[src/rtl/stage_seq_pkg.sv]
// rtl/stage_seq_pkg.sv - state encoding shared by the stage sequencer and its testbench-facing Stage port
package stage_seq_pkg;

  localparam int STAGE_W = 3;

  typedef enum logic [STAGE_W-1:0] {
    IDLE      = 3'd0,
    FETCH     = 3'd1,
    DECODE    = 3'd2,
    EXECUTE   = 3'd3,
    MEMORY    = 3'd4,
    WRITEBACK = 3'd5,
    HALT      = 3'd6
  } stage_e;

endpackage

[src/rtl/stage_wait_timer.sv]
// rtl/stage_wait_timer.sv - consecutive-wait counter that flags the last permitted unanswered cycle
module stage_wait_timer #(
  parameter int W = 8
) (
  input  logic         clk,
  input  logic         rst,
  input  logic         clear,
  input  logic         count,
  input  logic [W-1:0] limit,
  output logic         expired
);

  logic [W-1:0] cnt;

  // expired marks the cycle that would be the limit-th unanswered one
  assign expired = (cnt == limit - 1'b1);

  always_ff @(posedge clk) begin
    if (rst || clear) begin
      cnt <= '0;
    end else if (count && !expired) begin
      cnt <= cnt + 1'b1;
    end
  end

endmodule

[src/rtl/stage_sequencer.sv]
// rtl/stage_sequencer.sv - handshaked five-stage sequencer emitting register-load pulses and ROM/RAM strobes
// Optional wait timeout enabled by defining SEQ_TIMEOUT_EN.
module stage_sequencer import stage_seq_pkg::*; #(
  parameter int CNT_W          = 16,
  parameter int TIMEOUT_CYCLES = 255
) (
  input  logic               Clock,
  input  logic               Reset,
  input  logic               Run,
  input  logic               Stall,
  input  logic               Fetch_Ready,
  input  logic               Mem_Access,
  input  logic               Mem_Write,
  input  logic               Mem_Ready,
  input  logic               Wb_Enable,
  input  logic               Halt_Req,
  output logic [STAGE_W-1:0] Stage,
  output logic               ROM1_Read,
  output logic               IR_Enable,
  output logic               PC_Enable,
  output logic               RA_Enable,
  output logic               RB_Enable,
  output logic               RZ_Enable,
  output logic               RM_Enable,
  output logic               Mem_Req,
  output logic               MEM_Read_H_Write_L,
  output logic               RY_Enable,
  output logic               RF_WRITE,
  output logic               Halted,
  output logic [CNT_W-1:0]   Instr_Count,
  output logic               Timeout_Fault
);

  stage_e           state;
  stage_e           state_next;
  logic [CNT_W-1:0] instr_count;
  logic             retire;
  logic             timeout_hit;

  always_ff @(posedge Clock) begin
    if (Reset) begin
      state       <= IDLE;
      instr_count <= '0;
    end else begin
      state <= state_next;
      if (retire) begin
        instr_count <= instr_count + 1'b1;
      end
    end
  end

  // Reset suppresses every decoded output so an abandoned instruction fires nothing
  always_comb begin
    state_next         = state;
    ROM1_Read          = 1'b0;
    IR_Enable          = 1'b0;
    PC_Enable          = 1'b0;
    RA_Enable          = 1'b0;
    RB_Enable          = 1'b0;
    RZ_Enable          = 1'b0;
    RM_Enable          = 1'b0;
    Mem_Req            = 1'b0;
    MEM_Read_H_Write_L = 1'b1;
    RY_Enable          = 1'b0;
    RF_WRITE           = 1'b0;
    Halted             = 1'b0;
    retire             = 1'b0;
    if (!Reset) begin
      case (state)
        IDLE: begin
          if (Run) state_next = FETCH;
        end
        FETCH: begin
          ROM1_Read = 1'b1;
          if (Fetch_Ready) begin
            IR_Enable  = 1'b1;
            PC_Enable  = 1'b1;
            state_next = DECODE;
          end else if (timeout_hit) begin
            state_next = HALT;
          end
        end
        DECODE: begin
          if (!Stall) begin
            if (Halt_Req) begin
              state_next = HALT;
            end else begin
              RA_Enable  = 1'b1;
              RB_Enable  = 1'b1;
              state_next = EXECUTE;
            end
          end
        end
        EXECUTE: begin
          if (!Stall) begin
            RZ_Enable  = 1'b1;
            RM_Enable  = 1'b1;
            state_next = MEMORY;
          end
        end
        MEMORY: begin
          if (Mem_Access) begin
            Mem_Req            = 1'b1;
            MEM_Read_H_Write_L = ~Mem_Write;
            if (Mem_Ready) begin
              RY_Enable  = 1'b1;
              state_next = WRITEBACK;
            end else if (timeout_hit) begin
              state_next = HALT;
            end
          end else begin
            RY_Enable  = 1'b1;
            state_next = WRITEBACK;
          end
        end
        WRITEBACK: begin
          if (!Stall) begin
            RF_WRITE   = Wb_Enable;
            retire     = 1'b1;
            state_next = Run ? FETCH : IDLE;
          end
        end
        HALT: begin
          Halted = 1'b1;
        end
        default: begin
          state_next = IDLE;
        end
      endcase
    end
  end

`ifdef SEQ_TIMEOUT_EN
  localparam int              WAIT_W     = $clog2(TIMEOUT_CYCLES + 1);
  localparam logic [WAIT_W-1:0] WAIT_LIMIT = WAIT_W'(TIMEOUT_CYCLES);

  logic wait_active;
  logic wait_ready;
  logic wait_expired;
  logic fault_q;

  assign wait_active = (state == FETCH) || ((state == MEMORY) && Mem_Access);
  assign wait_ready  = (state == FETCH) ? Fetch_Ready : Mem_Ready;
  assign timeout_hit = wait_expired;

  // Any cycle outside a wait state clears the counter, so each FETCH/MEMORY visit starts at zero
  stage_wait_timer #(
    .W(WAIT_W)
  ) u_wait_timer (
    .clk    (Clock),
    .rst    (Reset),
    .clear  (!wait_active),
    .count  (wait_active && !wait_ready),
    .limit  (WAIT_LIMIT),
    .expired(wait_expired)
  );

  always_ff @(posedge Clock) begin
    if (Reset) begin
      fault_q <= 1'b0;
    end else if (wait_active && !wait_ready && wait_expired) begin
      fault_q <= 1'b1;
    end
  end

  assign Timeout_Fault = fault_q;
`else
  logic unused_timeout_cfg;

  assign unused_timeout_cfg = (TIMEOUT_CYCLES != 0);
  assign timeout_hit        = 1'b0;
  assign Timeout_Fault      = 1'b0;
`endif

  assign Stage       = state;
  assign Instr_Count = instr_count;

endmodule
[config.mk]
export PLATFORM = ihp-sg13g2
export DESIGN_NAME = stage_sequencer
export DESIGN_NICKNAME = d
export VERILOG_FILES = /design/src/rtl/stage_seq_pkg.sv /design/src/rtl/stage_wait_timer.sv /design/src/rtl/stage_sequencer.sv
export SDC_FILE = /design/constraint.sdc
export NUM_CORES = 1
export LEC_CHECK = 0
export BUFFER_PORTS_ARGS = -buffer_cell sg13g2_buf_2
export CELL_PAD_IN_SITES_DETAIL_PLACEMENT = 2
export CELL_PAD_IN_SITES_GLOBAL_PLACEMENT = 2
export CORE_MARGIN = 35
export CORE_UTILIZATION = 31
export CTS_CLUSTER_DIAMETER = 60
export CTS_CLUSTER_SIZE = 7
export DETAILED_ROUTE_END_ITERATION = 10
export PLACE_DENSITY_LB_ADDON = 0.05
export SLEW_MARGIN = 25
export SYNTH_ARGS = -nofsm -noshare
export SYNTH_HDL_FRONTEND = slang
export SYNTH_SLANG_ARGS = --single-unit
[constraint.sdc]
create_clock -name Clock -period 1.4 [get_ports Clock]
set_input_delay 0.14 -clock Clock [delete_from_list [all_inputs] [get_ports Clock]]
set_output_delay 0.14 -clock Clock [all_outputs]
set_load 0.01 [all_outputs]
# Word level (Yosys, flattened, before mapping)
# Cells that the tools add are included.
[totals] register_bits=19 input_bits=10 output_inout_bits=32 wordCells=58
[op_classes] add_sub_neg=1 n_eq_ne=12 mux=39 bitwise_logic=2 reduce_logical=2
[op_table] op="2-to-1 mux 1 bit" count=30
[op_table] op="2-to-1 mux 3 bit" count=8
[op_table] op="case mux 3 bit (7 select lines)" count=1
[op_table] op="adder 16 x 1 -> 16 bit, second input constant" count=1
[op_table] op="inequality test 2 bit, second input constant" count=5
[op_table] op="== test 3 bit, second input constant" count=3
[op_table] op="AND reduction 7 bit" count=1
[op_table] op="== test 3 x 2 -> 1 bit, second input constant" count=2
[op_table] op="== test 3 x 1 -> 1 bit, second input constant" count=1
[op_table] op="logical NOT 3 bit" count=1
[op_table] op="inequality test 3 bit, second input constant" count=1
[op_table] op="inverter 1 bit" count=2

# Longest topological paths before layout
# Gate-level depths: netlist of the first run.
[logic_depth] ltp_word=4 ltp_mapped=6 ltp_nobuf=5

# Worst setup path after synthesis of the first run
# Ideal clock, no wire load.
[synth_timing] path_type="register to register" startpoint="register state[1] (netlist: Stage[1])" endpoint="register instr_count[15] (netlist: Instr_Count[15])" setup_ns=0.123 t_arrival_ns=0.971 required_ns=1.277 slack_ns=0.306 path_stages_with_launch=7 path_buffers=1 period_less_slack_ns=1.094 cell_sequence="dfrbpq_1 nand2b_2 or4_1 buf_4 nor4_2 a21o_1 o21ai_1"
[synth_between] elab_chain_len=3
[synth_lines] element="start: declaration" line_no="stage_sequencer.sv:34" text="stage_e state;"
[synth_lines] element="start signal: assignment" line_no="stage_sequencer.sv:45" text="state <= state_next;"
[synth_lines] element="== test 3 bit" line_no="stage_sequencer.sv:69" text="case (state)"
[synth_lines] element="2-to-1 mux 1 bit" line_no="stage_sequencer.sv:69"
[synth_lines] element="2-to-1 mux 1 bit" line_no="stage_sequencer.sv:68" text="if (!Reset) begin"
[synth_lines] element="end signal: assignment" line_no="stage_sequencer.sv:47" text="instr_count <= instr_count + 1'b1;"
[synth_lines] element="end: declaration" line_no="stage_sequencer.sv:36" text="logic [CNT_W-1:0] instr_count;"
# Every way passes these cells.
# A chain may end at the register's enable or synchronous reset.

# Worst setup path after layout of the first run
# Same ends and word-level chain as after synthesis.

==> summary.txt, run 1 <==
Rel. slew slack: 89.62%
top cells by count, synth: 19 x dfrbpq_1, 18 x nor2_1, 11 x nand2_1
Synth area leader: dfrbpq_1
Placed Area: 0.002517 sq mm
area delta synth->final: 26.43%
CTS Buf Count: 5
Syn Inst Count: 135
Overflow after GRT: 0
# nets final: 207
Synth Register Bits: 19
largest net degree at the start of global routing: 9
Synth area leaders: dfrbpq_1 45%, nor2_1 6.3%, xnor2_1 5.6%, xor2_1 4.9%, nand2_1 3.9%
worst slew pin tran: 260.4 ps
Top FF cell, synth: dfrbpq_1
CTS Sinks: 19
post-CTS setup buffer count: 0
CP startpoint kind: flip-flop
port bufs: 40
Synth cell types: 28
DR WL/cell: 28.60 um
register area share after synthesis: 45.20%
status: finished, final reports clean
design area: 0.002604 sq mm
fin. max-slew vios: 0
drt first-iter violations: 41
global-route wire length before repair: 8.632 mm
Routed Antenna Nets: 0
initial antenna violation count: 0
f_max: 804.7 MHz
detailed-placement wirelength estimate: 4.729 mm
final setup TNS: 0 ps
Ports: 42
Yosys warnings: 1
Worst Setup SP: Stage[1]
most frequent cell after synthesis: dfrbpq_1
CP Max Fanout: 8
TAP cells: 0
synthesized area: 0.002059 sq mm
Pwr per Cell Area: 489.4 mW/mm^2
share of cells above drive strength 1: 25.51%
Final period util: 88.77%
Cell Rows: 20
max-fanout violation count: 0
Fin. Hold Viols: 0
final wirelength: 5.606 mm
Core Box Area: 0.006133 sq mm
H-Tree Depth: 2
post-cts gate resize count: 0
Via Count: 1032
DRT Pass-1 Iters: 4
Clk pin slew, worst setup/hold paths: 40 ps
Initial Utilization: 33.58%
Filler cells: 425
Root Driver: buf_4
peak supply drop: 3092 uV
post-synth top area share: 45.20%
# setup viols final: 0
max_cap viols: 0
Lkg Pwr: 224.6 nW
Fin Clk Skew: 2.924 ps
DRC viols: 0
CTS hold repair buffers: 0
Placer Congestion: 0.5198
critical path type: flip-flop to flip-flop
total track usage: 3.357%
Die Height: 151.5 um
Avg Synthesized Cell Area: 15.25 sq um
Hold Startpoint: Reset
worst min path class: primary input to flip-flop
CTS tree: built
post-DR vias/cell: 5.265
worst path arrival time: 1320 ps
Worst R2R Start: Stage[1]
Period minus WS final: 1243 ps
ant diodes: 0
DIE AREA: 0.02295 sq mm
vias in the first global route: 1198
crit end category: flip-flop
clock latency on the worst-skew pair: 190 ps
critical path required time: 1470 ps
CTS max path bufs: 2
unrepaired setup endpoints after global routing: no
die width: 151.5 um
stage by stage:
stage          hold slack (ps)  power, mW  std cells  utilization, %  setup slack (ps)
2_1_floorplan            300.5     0.9440        153               -             306.2
4_1_cts                  120.3      1.285        196           42.31             54.32
5_1_grt                  131.5      1.335        196           42.46             41.41
3_5_place_dp             302.3      1.021        190           41.04             165.2
3_3_place_gp             292.2      1.017        190           41.04             206.8
6_report                 118.9      1.274        196           42.46             157.2
power breakdown:
| group | total (mW) | internal, mW | switching, mW |
|---|---|---|---|
| Sequential | 0.792 | 0.764 | 0.0283 |
| Combinational | 0.222 | 0.0963 | 0.125 |
| Clock | 0.261 | 0.133 | 0.127 |
area by class of cell:
class / count / area [sq um] / area share [%]
Tie cell: 20 / 145.2 / 5.575
Clock buffer: 5 / 72.58 / 2.787
Sequential cell: 19 / 930.8 / 35.75
Timing Repair Buffer: 47 / 413.7 / 15.89
Clock inverter: 1 / 5.443 / 0.2091
Multi-Input combinational cell: 96 / 990.7 / 38.05
Inverter: 8 / 45.36 / 1.742
cells by family after synthesis:
group	Yosys count	share of synthesized area, %
other	2	0.7049
XOR/XNOR	15	10.57
buffers and inverters	18	6.344
AND/OR/NAND/NOR	69	31.46
AO/OA/AOI/OAI	12	5.722
flip-flops	19	45.20
cell usage in the layout, fill, tap and decap left out, types with 2 or more instances in the layout:
cell type  synthesis  final
buf_2              0     40
dfrbpq_1          19     19
tiehi              1     19
nor2_1            18     18
nand2_1           11     11
inv_1              8      8
xnor2_1            8      8
nand3_1            7      7
xor2_1             7      7
buf_1              8      7
nor4_1             5      5
nor3_1             6      5
buf_4              2      5
a21oi_1            4      4
o21ai_1            4      4
and2_1             3      3
nor2b_1            3      3
nand2b_1           3      3
a22oi_1            3      3
nor4_2             2      2
or3_1              2      2
or4_1              2      2
and3_1             2      2
nand4_1            2      2
layer usage:
layer | track usage [%] | wire length (um) | up-vias
Metal5 | 0 | 0 | -
Metal2 | 8.455 | 3282 | 463
Metal4 | 0 | 12 | 0
Metal3 | 5.300 | 2311 | 4
Metal1 | - | - | 565
flip-flops by register name, indices dropped and copies added (netlist names):
signal       flops
Stage            3
Instr_Count     16
critical path, cell delays in order (launching register included):
cell and delay [ps]:
dfrbpq_1 230, nand2b_2 180, or4_1 320, nor4_2 200, a21o_1 160, o21ai_1 40
final timing paths:
kind / to / slack (ps) / depth (start not counted)
setup / recovery: Instr_Count[15] / 160 / 5
setup reg to reg: Instr_Count[15] / 160 / 5
hold / removal: Stage[1] / 120 / 2
hold reg to reg: Instr_Count[15] / 310 / 1
(Power assumes the default switching activity.)
==> inputs of run 2 (changes only) <==
CORE_MARGIN = unset   (was 35)
CTS_CLUSTER_SIZE = unset   (was 7)
SYNTH_HIERARCHICAL = 1   (was unset)
==> summary.txt, run 2 <==
status: finished, final reports clean
Buf/Inv on CP: 2 (+2)
post-synth top area share: 45.20% (unchanged)
worst path arrival time: 1160 ps (-160 ps)
Fin Clk Skew: 2.385 ps (-0.5388 ps)
area delta synth->final: 26.34% (about the same)
peak supply drop: 2733 uV (-12%)
Ports: 42 (unchanged)
max reg flops: 16 (unchanged)
CP startpoint kind: flip-flop
max-fanout violation count: 0 (unchanged)
largest net degree at the start of global routing: 9 (unchanged)
Overflow after GRT: 0 (unchanged)
Rel. slew slack: 87.69% (-1.9 points)
CTS max path bufs: 2 (unchanged)
most frequent cell after synthesis: dfrbpq_1
initial antenna violation count: 0 (unchanged)
DIE AREA: 0.01357 sq mm (-41%)
CTS tree: built
DRT Pass-1 Iters: 4 (unchanged)
Register Area: 930.8 sq um (unchanged)
fin. max-slew vios: 0 (unchanged)
crit path cell chain: inv_1, nor3_1, and2_1, buf_2
TAP cells: 0 (unchanged)
Die Height: 116.5 um (-23%)
area of the multi-input gates: 983.4 sq um (-0.73%)
ant diodes: 0 (unchanged)
slowest CP cell: nor3_1
Top FF cell, synth: dfrbpq_1
Routed Antenna Nets: 0 (unchanged)
final setup TNS: 0 ps (unchanged)
Synth Register Bits: 19 (unchanged)
Synth area leader: dfrbpq_1
CTS hold repair buffers: 0 (unchanged)
Yosys warnings: 3 (+2)
Avg Synthesized Cell Area: 15.25 sq um (unchanged)
commonest non-fill, non-tap cells in the layout: 40 x buf_2, 19 x dfrbpq_1, 19 x tiehi
port bufs: 40 (unchanged)
unrepaired setup endpoints after global routing: no
post-CTS setup buffer count: 0 (unchanged)
Initial Utilization: 31.98% (-1.6 points)
max_cap viols: 0 (unchanged)
critical path type: flip-flop to output port
drt first-iter violations: 70 (+71%)
vias in the first global route: 1173 (-2.1%)
Root Driver: buf_4
Placer Congestion: 0.5121 (-1.5%)
Routed Metal3 length: 2.028 mm (-12%)
Via Count: 1062 (+2.9%)
Critical Path Max Stage Delay: 290 ps (-30 ps)
CTS Buf Count: 5 (unchanged)
global-route wire length before repair: 7.754 mm (-10%)
synthesized area: 0.002059 sq mm (unchanged)
commonest non-fill, non-tap cell in the layout: buf_2
top cells by count, synth: 19 x dfrbpq_1, 18 x nor2_1, 11 x nand2_1
# setup viols final: 0 (unchanged)
share of cells above drive strength 1: 24.37% (-1.1 points)
die width: 116.5 um (-23%)
total power: 1.285 mW (+0.85%)
crit end category: output port
Lkg Pwr: 241.2 nW (+7.4%)
detailed-placement wirelength estimate: 4.124 mm (-13%)
wl on Metal2: 2.841 mm (-13%)
Core Box Area: 0.006439 sq mm (+5.0%)
worst slew pin tran: 308.6 ps (+48.23 ps)
critical path required time: 1260 ps (-210 ps)
# nets final: 208 (+0.48%)
Final period util: 92.70% (+3.9 points)
worst min path class: primary input to flip-flop
clock latency on the worst-skew pair: 190 ps (about the same)
Fin. Hold Viols: 0 (unchanged)
Filler cells: 464 (+9.2%)
post-DR vias/cell: 5.391 (+2.4%)
Synth cell types: 28 (unchanged)
Metal4 wire length: 80 um (+570%)
Syn Inst Count: 135 (unchanged)
post-cts gate resize count: 0 (unchanged)
Synth area leaders: dfrbpq_1 45%, nor2_1 6.3%, xnor2_1 5.6%, xor2_1 4.9%, nand2_1 3.9%
Pwr per Cell Area: 493.9 mW/mm^2 (+0.92%)
total track usage: 5.201% (+1.8 points)
register area share after synthesis: 45.20% (unchanged)
CP Max Fanout: 8 (unchanged)
CTS Sinks: 19 (unchanged)
final wirelength: 4.951 mm (-12%)
DR WL/cell: 25.13 um (-12%)
delay-heaviest family, CP: simple AND/OR/NAND/NOR gates
f_max: 770.5 MHz (-4.2%)
DRC viols: 0 (unchanged)
Period minus WS final: 1298 ps (+55.02 ps)
H-Tree Depth: 2 (unchanged)
Cell Rows: 21 (+5.0%)
Clk pin slew, worst setup/hold paths: 40 ps (about the same)
run 2: changes by cell type in the layout (fill, tap and decap cells not counted), sizes merged:
cell	previous run	this run
buf	52	53
run 2: through the flow:
step,setup WS [ps],cells,utilization (%),cell area (sq um),hold slack (ps)
after floorplan,306.2,153,-,2190,300.5
after global placement,204.4,191,39.19,2524,289.0
after detailed placement,170.6,191,39.19,2524,296.9
after CTS,83.78,197,40.41,2602,134.0
after global routing,4.496,197,40.41,2602,137.7
final,102.2,197,40.41,2602,129.7
run 2: kinds of logic after synthesis:
group / count (synthesis) / synth area share (%)
AND/OR/NAND/NOR: 69 / 31.46
flip-flops: 19 / 45.20
buffers and inverters: 18 / 6.344
XOR/XNOR: 15 / 10.57
AO/OA/AOI/OAI: 12 / 5.722
other: 2 / 0.7049
run 2: path summary, 6_finish.rpt:
kind / startpoint / end / slack (ps) / depth (start not counted)
worst max-delay path: Stage[0] / RF_WRITE / 100 / 4
worst min-delay path: Reset / Instr_Count[0] / 130 / 2
worst max register to register: Stage[1] / Instr_Count[14] / 160 / 5
worst min register to register: Instr_Count[15] / Instr_Count[15] / 300 / 1
run 2: area by class of cell:
class | count | area share, %
clock inverter | 1 | 0.2092
tie | 20 | 5.579
inverter | 8 | 1.674
clock buffer | 5 | 2.789
multi-input combinational | 96 | 37.80
sequential | 19 | 35.77
timing repair buffer | 48 | 16.18
run 2: layer usage:
metal / vias up / GRT usage (%) / share of wire (%)
Metal5: - / 0 / 0
Metal4: 0 / 0.2806 / 1.6
Metal3: 9 / 7.254 / 41
Metal2: 486 / 14.28 / 57
Metal1: 567 / - / -
run 2: power breakdown:
group / internal, mW / switching [mW]
clock: 0.133 / 0.128
combinational: 0.102 / 0.130
sequential: 0.764 / 0.0282
total: 0.999 / 0.286
==> inputs of run 3 (changes only) <==
GPL_TIMING_DRIVEN = 0   (was unset)
==> summary.txt, run 3 (synthesis gave the netlist of run 2 again) <==
port bufs: 40 (unchanged)
CTS hold repair buffers: 0 (unchanged)
fin. max-slew vios: 0 (unchanged)
peak supply drop: 3262 uV (+19%)
Via Count: 1062 (unchanged)
crit end category: output port
final wirelength: 5.164 mm (+4.3%)
CTS Buf Count: 5 (unchanged)
final non-filler cell total: 207 (+5.1%)
Placed Area: 0.002589 sq mm (+2.6%)
placed insts: 198 (+3.7%)
Period minus WS final: 1270 ps (-28.23 ps)
Overflow after GRT: 0 (unchanged)
Root Driver: buf_4
f_max: 787.7 MHz (+2.2%)
Routed Metal3 length: 2.171 mm (+7.1%)
unrepaired setup endpoints after global routing: no
Cell Rows: 21 (unchanged)
Filler cells: 456 (-1.7%)
Core Box Area: 0.006439 sq mm (unchanged)
Ports: 42 (unchanged)
total track usage: 5.418% (+0.22 points)
worst min path class: primary input to flip-flop
DRC viols: 0 (unchanged)
clock latency on the worst-skew pair: 190 ps (about the same)
commonest non-fill, non-tap cells in the layout: 45 x buf_2, 19 x tiehi, 18 x dfrbpq_1, 18 x nor2_1
Metal4 wire length: 51 um (-36%)
largest net degree at the start of global routing: 9 (unchanged)
drt first-iter violations: 58 (-17%)
Placer Congestion: 0.5065 (-1.1%)
share of cells above drive strength 1: 28.50% (+4.1 points)
CP Max Fanout: 8 (unchanged)
area delta synth->final: 32.42%
detailed-placement wirelength estimate: 4.204 mm (+1.9%)
critical path type: flip-flop to output port
initial antenna violation count: 0 (unchanged)
max-fanout violation count: 0 (unchanged)
post-DR vias/cell: 5.130 (-4.8%)
CTS max path bufs: 2 (unchanged)
Pwr per Cell Area: 482.4 mW/mm^2 (-2.3%)
critical path required time: 1260 ps (about the same)
DRT Pass-1 Iters: 4 (unchanged)
status: finished, final reports clean
Rel. slew slack: 87.73% (about the same)
CP startpoint kind: flip-flop
Die Height: 116.5 um (unchanged)
final setup TNS: 0 ps (unchanged)
Fin. Hold Viols: 0 (unchanged)
Initial Utilization: 31.98% (unchanged)
Routed Antenna Nets: 0 (unchanged)
Final period util: 90.68% (-2.0 points)
Top Layer Used: Metal4
Clk pin slew, worst setup/hold paths: 50 ps (about the same)
worst slew pin tran: 307.7 ps (-0.8574 ps)
DR WL/cell: 24.95 um (-0.74%)
TAP cells: 0 (unchanged)
global-route wire length before repair: 8.078 mm (+4.2%)
max reg flops: 16 (unchanged)
CTS Sinks: 19 (unchanged)
Fin Clk Skew: 6.601 ps (+4.216 ps)
vias in the first global route: 1178 (+0.43%)
wl on Metal2: 2.941 mm (+3.5%)
design area: 0.002727 sq mm (+4.8%)
DIE AREA: 0.01357 sq mm (unchanged)
commonest non-fill, non-tap cell in the layout: buf_2
ant diodes: 0 (unchanged)
die width: 116.5 um (unchanged)
Hold Worst Slack: 251.2 ps (+121.5 ps)
H-Tree Depth: 2 (unchanged)
worst path arrival time: 1130 ps (-30 ps)
CTS tree: built
# setup viols final: 0 (unchanged)
max_cap viols: 0 (unchanged)
Lkg Pwr: 234.5 nW (-2.8%)
# nets final: 218 (+4.8%)
==> run 3: cell types whose count changed in the layout (fill, tap and decap cells not counted), sizes merged <==
cell	change
buf	+10
==> run 3: repair_timing <==
| action | CTS | global route |
|---|---|---|
| pin swaps | 1 | 2 |
| resized for setup | 2 | 5 |
| setup buffers | 0 | 3 |
| setup endpoints to repair | 2 | 9 |
| gates cloned | 0 | 0 |
==> run 3: final timing paths <==
check	startpoint	endpoint	slack (ps)	depth (start not counted)
worst max-delay path	Stage[2]	RB_Enable	130	6
worst min-delay path	Stall	Stage[2]	250	4
worst max register to register	Stage[0]	Instr_Count[8]	150	8
worst min register to register	Instr_Count[15]	Instr_Count[15]	310	1
==> run 3: power by group <==
| group | internal [mW] | switching, mW | total (mW) |
|---|---|---|---|
| Clock | 0.134 | 0.132 | 0.265 |
| Sequential | 0.764 | 0.0167 | 0.781 |
| Combinational | 0.119 | 0.150 | 0.270 |
==> run 3: through the flow <==
| stage | power, mW | utilization [%] | setup slack [ps] |
|---|---|---|---|
| 2_1_floorplan | 0.9440 | - | 306.2 |
| 3_3_place_gp | 1.024 | 39.65 | 181.8 |
| 3_5_place_dp | 1.043 | 40.21 | 19.32 |
| 4_1_cts | 1.320 | 41.76 | 28.87 |
| 5_1_grt | 1.378 | 42.35 | 13.87 |
| 6_report | 1.316 | 42.35 | 130.4 |
==> run 3: worst max-delay path: stages (launching register included) <==
cell,delay (ps)
dfrbpq_2,210
buf_1,100
buf_2,130
nand2b_2,140
nor4_2,170
buf_1,110
buf_2,80
==> run 3: area by class of cell <==
cell class	instances	area (sq um)	area share (%)
multi-input combinational	96	1011	37.06
sequential	19	932.6	34.20
timing repair buffer	48	430.0	15.77
tie	20	145.2	5.323
buffer	10	87.09	3.194
clock buffer	5	72.58	2.661
inverter	8	43.55	1.597
clock inverter	1	5.443	0.1996
==> run 3: layer usage <==
layer   up-vias  GRT usage [%]
Metal5        -              0
Metal4        0              0
Metal3        4          8.005
Metal2      471          14.56
Metal1      587              -
